===== config.mk =====
export PLATFORM = asap7
export DESIGN_NAME = drum_share_sched
export DESIGN_NICKNAME = d
export VERILOG_FILES = /design/src/rtl/drum_pkg.sv /design/src/rtl/drum.sv /design/src/rtl/rr_arb.sv /design/src/rtl/drum_share_sched.sv
export SDC_FILE = /design/constraint.sdc
export NUM_CORES = 1
export LEC_CHECK = 0
export BUFFER_PORTS_ARGS = -buffer_cell BUFx2_ASAP7_75t_R
export CORE_MARGIN = 1.2
export CORE_UTILIZATION = 25
export CORNER = WC
export DETAILED_ROUTE_END_ITERATION = 10
export GPL_ROUTABILITY_DRIVEN = 0
export SLEW_MARGIN = 20
export SYNTH_ARGS = -nofsm -noshare
export SYNTH_HDL_FRONTEND = slang
export SYNTH_SLANG_ARGS = --single-unit
export TNS_END_PERCENT = 10

===== constraint.sdc =====
# times in ps, capacitances in fF
create_clock -name clk -period 1630 [get_ports clk]
set_input_delay 407.5 -clock clk [delete_from_list [all_inputs] [get_ports clk]]
set_output_delay 407.5 -clock clk [all_outputs]
set_load 1 [all_outputs]

===== src/rtl/drum_pkg.sv =====
// Shared constants for the DRUM multiplier and the state encoding of the scheduler that time-shares it.
package drum_pkg;

   localparam int K_DEF = 3;
   localparam int N_DEF = 8;
   localparam int M_DEF = 8;

   typedef enum logic [1:0] {
      ST_IDLE = 2'd0,
      ST_MUL  = 2'd1,
      ST_RSP  = 2'd2
   } state_e;

   // Plain vector constants so state registers stay ordinary logic for older tooling.
   localparam logic [1:0] IDLE = ST_IDLE;
   localparam logic [1:0] MUL  = ST_MUL;
   localparam logic [1:0] RSP  = ST_RSP;

endpackage


===== src/rtl/drum.sv =====
// DRUM approximate signed multiplier: keeps a K-bit window under each operand's leading one,
// forces the window LSB to 1, multiplies the windows and shifts back.
module drum
   import drum_pkg::*;
#(
   parameter int K = K_DEF,
   parameter int N = N_DEF,
   parameter int M = M_DEF
) (
   input  logic [N-1:0]   a,
   input  logic [M-1:0]   b,
   output logic [N+M-1:0] prod
);

   logic           neg;
   logic [N-1:0]   mag_a;
   logic [M-1:0]   mag_b;
   logic [K-1:0]   frac_a;
   logic [K-1:0]   frac_b;
   int             sh_a;
   int             sh_b;
   logic [2*K-1:0] core;
   logic [N+M-1:0] mag_p;

   // One's-complement magnitude and sign: negative results come out one below the true value.
   assign mag_a = a ^ {N{a[N-1]}};
   assign mag_b = b ^ {M{b[M-1]}};
   assign neg   = a[N-1] ^ b[M-1];

   always_comb begin
      int lead;
      lead = 0;
      for (int i = 0; i < N; i++) begin
         if (mag_a[i]) lead = i;
      end
      if (lead >= K) begin
         sh_a   = lead - K + 1;
         frac_a = K'(mag_a >> sh_a) | K'(1);
      end else begin
         sh_a   = 0;
         frac_a = K'(mag_a);
      end
   end

   always_comb begin
      int lead;
      lead = 0;
      for (int i = 0; i < M; i++) begin
         if (mag_b[i]) lead = i;
      end
      if (lead >= K) begin
         sh_b   = lead - K + 1;
         frac_b = K'(mag_b >> sh_b) | K'(1);
      end else begin
         sh_b   = 0;
         frac_b = K'(mag_b);
      end
   end

   assign core  = (2*K)'(frac_a) * (2*K)'(frac_b);
   assign mag_p = (N+M)'(core) << (sh_a + sh_b);
   assign prod  = mag_p ^ {(N+M){neg}};

endmodule


===== src/rtl/rr_arb.sv =====
// Combinational round-robin pick: lowest requester at or above ptr, otherwise lowest overall.
module rr_arb #(
   parameter int  NREQ = 4,
   localparam int PW   = $clog2(NREQ)
) (
   input  logic [NREQ-1:0] req,
   input  logic [PW-1:0]   ptr,
   output logic [PW-1:0]   grant_idx,
   output logic            grant_vld
);

   logic [NREQ-1:0] upper;
   logic [NREQ-1:0] sel;

   genvar gi;
   generate
      for (gi = 0; gi < NREQ; gi++) begin : g_mask
         assign upper[gi] = req[gi] && (gi >= int'(ptr));
      end
   endgenerate

   always_comb begin
      sel       = (|upper) ? upper : req;
      grant_idx = '0;
      for (int i = NREQ - 1; i >= 0; i--) begin
         if (sel[i]) grant_idx = PW'(i);
      end
      grant_vld = |req;
   end

endmodule


===== src/rtl/drum_share_sched.sv =====
// Round-robin scheduler sharing one DRUM multiplier among NREQ requesters,
// each with a private accumulator; one transaction in flight (IDLE -> MUL -> RSP).
module drum_share_sched
   import drum_pkg::*;
#(
   parameter int  NREQ = 4,
   parameter int  N    = N_DEF,
   parameter int  M    = M_DEF,
   parameter int  K    = K_DEF,
   parameter int  ACCW = 20,
   localparam int IW   = $clog2(NREQ)
) (
   input  logic              clk,
   input  logic              rst_n,
   input  logic [NREQ-1:0]   req_valid,
   output logic [NREQ-1:0]   req_ready,
   input  logic [NREQ*N-1:0] req_a,
   input  logic [NREQ*M-1:0] req_b,
   input  logic [NREQ-1:0]   req_acc,
   output logic              rsp_valid,
   input  logic              rsp_ready,
   output logic [IW-1:0]     rsp_id,
   output logic [ACCW-1:0]   rsp_data,
   output logic              busy
);

   logic [1:0]             state_reg;
   logic [IW-1:0]          ptr_reg;
   logic [IW-1:0]          ptr_next;
   logic [IW-1:0]          id_reg;
   logic [IW-1:0]          grant_idx;
   logic                   grant_vld;
   logic                   transfer;
   logic [N-1:0]           a_reg;
   logic [M-1:0]           b_reg;
   logic                   flag_reg;
   logic [N-1:0]           a_in [NREQ];
   logic [M-1:0]           b_in [NREQ];
   logic [N+M-1:0]         prod;
   logic signed [ACCW-1:0] prod_ext;
   logic signed [ACCW-1:0] acc_sel;
   logic signed [ACCW-1:0] acc_next;
   logic signed [ACCW-1:0] acc_reg [NREQ];
   logic [ACCW-1:0]        rsp_data_reg;

   // Ready is gated by rst_n so nothing is accepted while reset is held.
   genvar gi;
   generate
      for (gi = 0; gi < NREQ; gi++) begin : g_req
         assign a_in[gi]      = req_a[gi*N +: N];
         assign b_in[gi]      = req_b[gi*M +: M];
         assign req_ready[gi] = rst_n && (state_reg == IDLE) && grant_vld
                                && (grant_idx == IW'(gi));
      end
   endgenerate

   rr_arb #(
      .NREQ(NREQ)
   ) u_arb (
      .req       (req_valid),
      .ptr       (ptr_reg),
      .grant_idx (grant_idx),
      .grant_vld (grant_vld)
   );

   drum #(
      .K(K),
      .N(N),
      .M(M)
   ) u_drum (
      .a    (a_reg),
      .b    (b_reg),
      .prod (prod)
   );

   assign transfer = |(req_valid & req_ready);
   assign ptr_next = (int'(grant_idx) == NREQ - 1) ? '0 : grant_idx + 1'b1;

   assign prod_ext = ACCW'($signed(prod));
   assign acc_sel  = acc_reg[id_reg];
   assign acc_next = flag_reg ? acc_sel + prod_ext : prod_ext;

   always_ff @(posedge clk) begin
      if (!rst_n) begin
         state_reg    <= IDLE;
         ptr_reg      <= '0;
         id_reg       <= '0;
         a_reg        <= '0;
         b_reg        <= '0;
         flag_reg     <= 1'b0;
         rsp_data_reg <= '0;
      end else begin
         case (state_reg)
            IDLE: begin
               if (transfer) begin
                  a_reg     <= a_in[grant_idx];
                  b_reg     <= b_in[grant_idx];
                  flag_reg  <= req_acc[grant_idx];
                  id_reg    <= grant_idx;
                  ptr_reg   <= ptr_next;
                  state_reg <= MUL;
               end
            end
            MUL: begin
               rsp_data_reg <= acc_next;
               state_reg    <= RSP;
            end
            RSP: begin
               if (rsp_ready) state_reg <= IDLE;
            end
            default: state_reg <= IDLE;
         endcase
      end
   end

   always_ff @(posedge clk) begin
      if (!rst_n) begin
         for (int i = 0; i < NREQ; i++) acc_reg[i] <= '0;
      end else if (state_reg == MUL) begin
         acc_reg[id_reg] <= acc_next;
      end
   end

   assign rsp_valid = (state_reg == RSP);
   assign busy      = (state_reg != IDLE);
   assign rsp_id    = id_reg;
   assign rsp_data  = rsp_data_reg;

endmodule


==> results of run 1 <==
## worst max-delay path, delay by kind of cell, from the launching register on
kind / cells / cell delay (ps)
buffers and inverters: 5 / 231
adders and majority gates: 3 / 228
DFF: 1 / 125
xor gates and xnor gates: 2 / 101
AOI/OAI and AO/OA: 8 / 367
and+or+nand+nor: 10 / 426
## layer usage
layer,share of wire [%],wire (microns)
M7,0,0
M6,0,0
M5,1.2,42
M4,9.9,360
M3,48,1742
M2,41,1494
## kinds of logic (layout without fill, tap and decap cells)
group,count (synthesis),count (layout),share of synthesized area [%]
AOI/OAI and AO/OA,395,395,28.31
adders and majority gates,14,14,1.471
buffers and inverters,258,316,10.69
DFF,125,125,23.57
and+or+nand+nor,504,504,30.31
xor gates and xnor gates,54,54,5.656
## per-stage QoR
stage | power, mW | area [sq um] | utilization (%) | hold slack [ps] | setup WS (ps)
finish | 0.6984 | 167.5 | 27.50 | 79.01 | 117.1
CTS | 0.6958 | 167.3 | 27.47 | 79.75 | 52.92
global route | 0.7252 | 167.5 | 27.50 | 83.36 | 71.14
global placement | 0.5820 | 159.7 | 26.22 | 78.04 | 92.15
floorplan | 0.5471 | 154.7 | - | 75.71 | 161.7
detailed placement | 0.5857 | 159.7 | 26.22 | 79.54 | 59.82
## cell usage after synthesis, types with 6 or more instances
master      n  share of area, %
INVx1     152               4.3
OAI21x1    17               1.3
AO221x1     7              0.66
OA211x2    56               4.2
XOR2x2     12               1.2
AND5x1     12              0.90
AOI21x1    27               2.0
OR2x2      15              0.85
AO31x2      6              0.90
AND2x2     85               4.8
OR3x1      60               3.4
BUFx6f      8              0.75
OR5x1       7              0.53
AO21x1    169               9.6
AO211x2     9               1.4
NAND2x1    69               3.9
BUFx2      66               3.1
NOR2x1     49               2.8
XNOR2x1     6              0.68
AND4x2      7              0.53
OA21x2     40               2.6
AOI22x1     6              0.57
AO22x1     33               2.8
BUFx3       7              0.40
FAx1        6              0.79
BUFx8       7              0.79
NAND3x1     6              0.62
XNOR2x2    36               3.7
AND3x1    138               7.8
DFFHQNx1  125                24
AND4x1     15              0.99
MAJx2       8              0.68
OR4x1      20               1.3
AO32x1      7              0.53
## power by group through the flow
stage | clock network, mW | logic [mW] | registers [mW]
floorplan | 0 | 0.442 | 0.105
global placement | 0 | 0.472 | 0.110
detailed placement | 0 | 0.476 | 0.110
CTS | 0.111 | 0.477 | 0.108
global route | 0.114 | 0.502 | 0.109
finish | 0.110 | 0.481 | 0.108
## worst min-delay path by stage
stage	depth (start not counted)	start	end	slack [ps]
2_1_floorplan	1	acc_reg[3][1]	acc_reg[3][1]	76
3_3_place_gp	1	acc_reg[3][1]	acc_reg[3][1]	78
3_5_place_dp	1	acc_reg[3][1]	acc_reg[3][1]	80
4_1_cts	1	acc_reg[3][1]	acc_reg[3][1]	80
5_1_grt	1	acc_reg[3][1]	acc_reg[3][1]	83
6_report	1	acc_reg[3][1]	acc_reg[3][1]	79
## area by class of cell
type	instances	area share, %
Timing Repair Buffer	130	5.675
Clock inverter	2	0.08705
Inverter	157	4.143
Tap cell	182	3.169
Sequential cell	125	21.78
Multi-Input combinational cell	967	60.71
Clock buffer	27	4.439
## what timing repair did
action,4_1_cts,5_1_grt
gates resized for setup,0,0
endpoints found under the setup margin,0,3
setup buffers,0,1
==> out/qor.yml, run 1 <==
run_status:
  status: "finished clean"
global_route:
  grt_util_m3_pct: 11.55
  grt_max_degree: 50
  use_m4_pct: 1.960
  use_m2_pct: 13.98
  grt_pass1_vias: 10920
  overflow: 0
  top_usage_layer: "M2"
  gr-usage-all-layers_pct: 5.856
  grt_pass1_wl_mm: 5.681
layout:
  largest_reg_flops: 80
  drive_gt1_share_pct: 33.38
  nets: 1479
  finalNonFillerCells: 1590
  final_cell_mix: "169 x AO21x1, 152 x INVx1, 138 x AND3x1, 132 x BUFx2, 124 x DFFHQNx1"
  nFillCells: 2722
  final_common_cell: "AO21x1"
  syn_to_final_growth_pct: 8.295
  multi_input_area_sq_um: 101.7
  seqCellArea_sq_um: 36.48
  antenna_cells: 0
die:
  fp.dieH_microns: 27.27
  rows: 91
  die_w_microns: 27.27
  initial_core_util_pct: 25.40
  die-area_sq_um: 743.8
  core_area_sq_um: 609.0
  io_pins: 103
logic_synthesis:
  yosysWarnings: 1
  syn_inst: 1350
  synth.yosys.seq_area_share_pct: 23.57
  ys_ff_latch: 125
  syn_avg_cell_area_sq_um: 0.1146
  synthArstFlopShare_pct: 0
  syn_area_sq_um: 154.7
  synthFlopType: "DFFHQNx1"
  synthDistinctLibCells: 55
  syn-num-nets: 1431
worst_setup_path:
  startpoint: "a_reg[7]"
  critPathLaunchType: "flip-flop"
  rr_endpoint: "acc_reg[3][15]"
  reg2reg_depth: 28
  worstSetupPathType: "reg2reg"
  critPathArrivalTime_ps: 1602
  r2r-start: "a_reg[7]"
  worstPathRequired_ps: 1719
  critPathMaxStageDelay_ps: 156
  reg2reg_slack_ps: 117
  cp_common_cell: "OR3x1"
  crit_slowest_cell: "FAx1"
  worstPathMaxFanout: 8
  crit_path_end_kind: "flip-flop"
  crit_end: "acc_reg[3][15]"
sta:
  fmax_mhz: 661.0
  tns_ps: 0
  fin_crit_ps: 1513
  timing.final.crit_share_pct: 92.82
  setup_violations: 0
  slew_viol_final: 0
  relSlewSlack_pct: 25.92
  rsz0062_at_grt: "false"
  hold_violations: 0
  skew_ps: 15.04
  worstMarginPinSlew_ps: 237.1
cts:
  clk_pin_slew_worst_paths_ps: 18
  cts.path.max_buffers: 2
  cts_tree: "built"
  insertion_delay_ps: 120
  clock-sinks: 125
  cts_hold_buf: 0
  h-tree-depth: 4
  cts-root-buf: "BUFx8"
  cts_inserted_buffers: 17
flow_run:
  cap_violations: 0
routing:
  drtIter0Drc: 296
  ant_nets: 0
  viasPerCell: 7.600
  drcViolationCount: 0
  drt-total-wl_mm: 3.640
  firstDrtPassIters: 4
  via_count: 12080
  wl_per_cell_microns: 2.289
pwr:
  p_leak_nw: 2067
  pwr-share-comb_pct: 68.8
  power.density_nw_per_um2: 4170
  peakVddDrop_v: 0.002042
  seqPwrFrac_pct: 15.4
  sw_frac_of_total_pct: 43.36
  p_sw_uw: 302.8
  power_frac_clock_pct: 15.8
  internal_power_uw: 393.5
placed_design:
  numPortBuffers: 102
  dp.cells: 1558
  dpl.hpwl_mm: 2.593
hold_path:
  worst_hold_path_type: "reg2reg"
(Power assumes the default switching activity.)
==> inputs of run 2 (changes only) <==
ABC_AREA = 1   (was unset)
CELL_PAD_IN_SITES_DETAIL_PLACEMENT = 0   (was unset)
CELL_PAD_IN_SITES_GLOBAL_PLACEMENT = 1   (was unset)
CTS_CLUSTER_DIAMETER = 10   (was unset)
PLACE_DENSITY_LB_ADDON = 0.1   (was unset)
==> out/qor.yml, run 2 <==
logic_synthesis:
  syn_inst: 1271
  syn_area_sq_um: 147.9
  syn_avg_cell_area_sq_um: 0.1164
  synthArstFlopShare_pct: 0
  syn-num-nets: 1352
  synthDistinctLibCells: 40
  yosysWarnings: 1
  synth_top_area_share_pct: 24.64
  post-synth-top-count-cell: "INVx1"
  ys_top_cells_by_area: "DFFHQNx1 25%, OAI21x1 10%, AOI21x1 8.1%"
  ys_ff_latch: 125
  synth_top_area_cell: "DFFHQNx1"
  synth.yosys.seq_area_share_pct: 24.64
  yosys-top-cells-count: "164 x INVx1, 128 x OAI21x1, 125 x DFFHQNx1, 118 x NOR2x1, 115 x AO21x1"
  synthFlopType: "DFFHQNx1"
worst_setup_path:
  rr_endpoint: "acc_reg[0][19]"
  reg2reg_slack_ps: 120
  worstPathRequired_ps: 1719
  worstSetupPathType: "reg2reg"
  worstPathMaxFanout: 13
  critPathLaunchType: "flip-flop"
  crit_slowest_cell: "FAx1"
  critPathArrivalTime_ps: 1599
  critPathMaxStageDelay_ps: 159
  crit_path_end_kind: "flip-flop"
  reg2reg_depth: 29
  r2r-start: "b_reg[7]"
  cp_common_cell: "OAI21x1"
cts:
  cts_hold_buf: 0
  cts-root-buf: "BUFx8"
  cts_resized: 0
  h-tree-depth: 4
  cts.path.max_buffers: 2
  clk_pin_slew_worst_paths_ps: 18
  cts_tree: "built"
  clock-sinks: 125
  insertion_delay_ps: 127
  cts_setup_buffers: 0
  cts_inserted_buffers: 17
layout:
  final_cell_mix: "162 x INVx1, 131 x BUFx2, 128 x OAI21x1, 124 x DFFHQNx1, 118 x NOR2x1"
  nFillCells: 2753
  final_common_cell: "INVx1"
  fin_area_sq_um: 163.5
  syn_to_final_growth_pct: 10.54
  finalNonFillerCells: 1529
  nets: 1422
  antenna_cells: 0
  largest_reg_flops: 80
  drive_gt1_share_pct: 26.13
global_route:
  grt_pass1_vias: 10110
  gr-usage-all-layers_pct: 6.905
  grt_pass1_wl_mm: 5.953
  overflow: 0
  grt_max_degree: 31
routing:
  ant_nets: 0
  viasPerCell: 6.972
  drtIter0Drc: 140
  drt-total-wl_mm: 3.976
  via_count: 10660
  wl_per_cell_microns: 2.600
  drcViolationCount: 0
  firstDrtPassIters: 4
die:
  fp.dieH_microns: 26.73
  die-area_sq_um: 714.3
  rows: 89
  initial_core_util_pct: 25.39
  core_area_sq_um: 582.6
  die_w_microns: 26.73
  io_pins: 103
placed_design:
  numPortBuffers: 102
  postPlaceCellArea_sq_um: 156.5
  dp.cells: 1498
  dpl.hpwl_mm: 3.192
  dp_slack_ps: 35.95
hold_path:
  hold_end: "rsp_data[13]"
  min_from: "rsp_data[13]"
  worstHoldPathCells: 1
  worst_hold_path_type: "reg2reg"
sta:
  setup_violations: 0
  slew_viol_final: 0
  hold_violations: 0
  fin_crit_ps: 1510
  relSlewSlack_pct: 27.75
  rsz0062_at_grt: "false"
  worstMarginPinSlew_ps: 231.2
  tns_ps: 0
  fmax_mhz: 662.5
  timing.final.crit_share_pct: 92.61
  fin_ws_ps: 120.5
  skew_ps: 21.49
flow_run:
  cap_violations: 0
run_status:
  status: "finished clean"
## run 2: cell count changes in the layout (fill, tap and decap cells not counted), moves of 22 or more
cell	delta
XNOR2x2	-24
AO22x1	-22
AND3x1	-112
OAI22x1	+31
OA211x2	-34
OAI21x1	+111
NOR2x1	+69
OR3x1	-35
AO21x1	-55
NAND2x1	+23
AND2x2	-48
AOI21x1	+76
## run 2: through the flow
step	util (%)	hold WS, ps
after global placement	26.87	76.78
after global routing	28.07	79.83
final	28.07	76.89
after detailed placement	26.87	76.05
after CTS	28.04	77.62
after floorplan	-	74.00
## run 2: layout make-up
| class | instances | area (sq um) | share of cell area, % |
|---|---|---|---|
| tap | 178 | 5.190 | 3.174 |
| sequential | 125 | 36.46 | 22.30 |
| inverter | 175 | 7.873 | 4.815 |
| multi-input combinational | 893 | 97.74 | 59.77 |
| clock inverter | 4 | 0.3208 | 0.1961 |
| timing repair buffer | 129 | 9.419 | 5.760 |
| clock buffer | 25 | 6.517 | 3.985 |
## run 2: per-layer routing
| metal | up-vias | global-route usage, % | wire, microns |
|---|---|---|---|
| M5 | 2 | 1.393 | 55 |
| M7 | - | 0 | 0 |
| M4 | 43 | 2.870 | 278 |
| M6 | 0 | 0 | 0 |
| M1 | 4367 | - | - |
| M2 | 5911 | 15.35 | 1708 |
| M3 | 337 | 13.93 | 1934 |
## run 2: kinds of logic after synthesis
group / share of synthesized area [%]
AO/OA/AOI/OAI: 35.89
flip-flops: 24.64
XOR/XNOR: 4.573
buffers and inverters: 9.303
AND/OR/NAND/NOR: 24.50
adder cells (fa/ha/maj): 1.094
## run 2: worst max path at each step
stage             start             end  slack (ps)  depth (start not counted)
4_1_cts        b_reg[7]  acc_reg[0][19]          28                         28
5_1_grt        b_reg[7]  acc_reg[2][19]          29                         29
3_5_place_dp   b_reg[7]  acc_reg[3][16]          36                         29
6_report       b_reg[7]  acc_reg[0][19]         120                         29
2_1_floorplan  b_reg[7]  acc_reg[3][16]         229                         30
3_3_place_gp   b_reg[7]  acc_reg[2][18]          53                         29
## run 2: worst max-delay path: cells and delay by family, from the launching register on
kind                     cells  cell delay [ps]
adder cells (fa/ha/maj)      2              277
XOR/XNOR                     1              111
buffers and inverters        6              201
flip-flops                   1              153
AND/OR/NAND/NOR              7              287
AO/OA/AOI/OAI               13              443
Power of run 2 is not shown: default switching activity piles up to over one toggle a cycle in this logic, so the estimate is an artifact.
==> inputs of run 3 (changes only) <==
PLACE_DENSITY = 0.47   (was unset)
PLACE_DENSITY_LB_ADDON = unset   (was 0.1)
==> out/qor.yml, run 3 (synthesis gave the netlist of run 2 again) <==
routing:
  ant_nets: 0
  firstDrtPassIters: 4
  drcViolationCount: 0
  drt-total-wl_mm: 3.782
  wl_per_cell_microns: 2.474
  viasPerCell: 7.062
  drtIter0Drc: 126
  via_count: 10800
cts:
  cts_hold_buf: 0
  cts_tree: "built"
  cts_resized: 0
  h-tree-depth: 4
  cts-root-buf: "BUFx8"
  cts.path.max_buffers: 2
  clk_pin_slew_worst_paths_ps: 18
  insertion_delay_ps: 123
  cts_inserted_buffers: 17
  clock-sinks: 125
die:
  rows: 89
  initial_core_util_pct: 25.39
  fp.dieH_microns: 26.73
  die_w_microns: 26.73
  die-area_sq_um: 714.3
  io_pins: 103
  core_area_sq_um: 582.6
global_route:
  gr-usage-all-layers_pct: 6.558
  overflow: 0
  grt_pass1_wl_mm: 5.745
  grt_pass1_vias: 10050
  grt_max_degree: 37
sta:
  timing.final.crit_share_pct: 93.09
  tns_ps: 0
  setup_violations: 0
  hold_violations: 0
  fmax_mhz: 659.0
  worstMarginPinSlew_ps: 234.2
  fin_crit_ps: 1517
  rsz0062_at_grt: "false"
  slew_viol_final: 0
  skew_ps: 16.65
  relSlewSlack_pct: 26.82
hold_path:
  min_from: "rsp_data[14]"
  worstHoldPathCells: 1
  hold_end: "rsp_data[14]"
  worst_hold_path_type: "reg2reg"
worst_setup_path:
  reg2reg_slack_ps: 113
  path_delay_family: "compound AO/OA/AOI/OAI gates"
  rr_endpoint: "acc_reg[0][19]"
  reg2reg_depth: 28
  critPathLaunchType: "flip-flop"
  cp_common_cell: "OAI21x1"
  crit_slowest_cell: "FAx1"
  critPathMaxStageDelay_ps: 161
  worstPathRequired_ps: 1717
  worstPathMaxFanout: 12
  worstSetupPathType: "reg2reg"
  critPathArrivalTime_ps: 1605
  cp_num_buf_inv: 4
  r2r-start: "b_reg[7]"
  crit_path_end_kind: "flip-flop"
layout:
  fin_area_sq_um: 164.6
  final_common_cell: "INVx1"
  nets: 1421
  final_cell_mix: "162 x INVx1, 128 x OAI21x1, 128 x BUFx2, 124 x DFFHQNx1, 118 x NOR2x1"
  antenna_cells: 0
  drive_gt1_share_pct: 26.13
  syn_to_final_growth_pct: 11.27
  largest_reg_flops: 80
flow_run:
  cap_violations: 0
run_status:
  status: "finished clean"
placed_design:
  postPlaceCellArea_sq_um: 156.5
  numPortBuffers: 102
  dpl.hpwl_mm: 3.043
-- run 3: final cells by class --
type / count / area (sq um)
fill: 2789 / 418.0
multi-input combinational: 893 / 97.74
sequential: 125 / 36.46
timing repair buffer: 128 / 9.331
inverter: 175 / 7.873
clock buffer: 26 / 7.669
tap: 178 / 5.190
clock inverter: 4 / 0.3499
-- run 3: worst reg2reg max path: cells and delay by family, from the launching register on --
family,cells,stage delay (ps)
buf+inv,4,144
compound gates,12,414
fa+ha+maj,2,279
simple gates,9,392
xor+xnor,1,109
flops,1,150
-- run 3: how the worst max path moves through the flow --
stage | end | cells past startpoint | slack (ps) | startpoint
floorplan | acc_reg[3][16] | 30 | 229 | b_reg[7]
CTS | acc_reg[3][16] | 29 | 43 | b_reg[7]
finish | acc_reg[0][19] | 28 | 113 | b_reg[7]
global placement | acc_reg[3][16] | 29 | 63 | b_reg[7]
detailed placement | acc_reg[3][16] | 29 | 49 | b_reg[7]
global route | acc_reg[1][19] | 28 | 39 | b_reg[7]
-- run 3: timing repair --
item / 4_1_cts / 5_1_grt
hold endpoints to repair: 0 / 0
endpoints found under the setup margin: 0 / 58
setup buffers: 0 / 1
-- run 3: metal layers --
metal	vias up	routed length, microns	global-route usage [%]	part of all wire, %
M6	0	0	0	0
M3	354	1755	12.47	46
M2	6025	1679	15.31	44
M1	4370	-	-	-
M7	-	0	0	0
M5	0	57	1.495	1.5
M4	49	290	2.746	7.7
-- run 3: metrics by stage --
step                worst slack [ps]  instances  utilization, %  hold slack [ps]
CTS                            43.23       1528           28.24            77.62
finish                         112.6       1529           28.26            77.05
global route                   39.42       1529           28.26            78.82
global placement               63.10       1498           26.87            76.20
floorplan                      228.9       1271               -            74.00
detailed placement             48.81       1498           26.87            76.64
Power of run 3 is left out for the same reason.
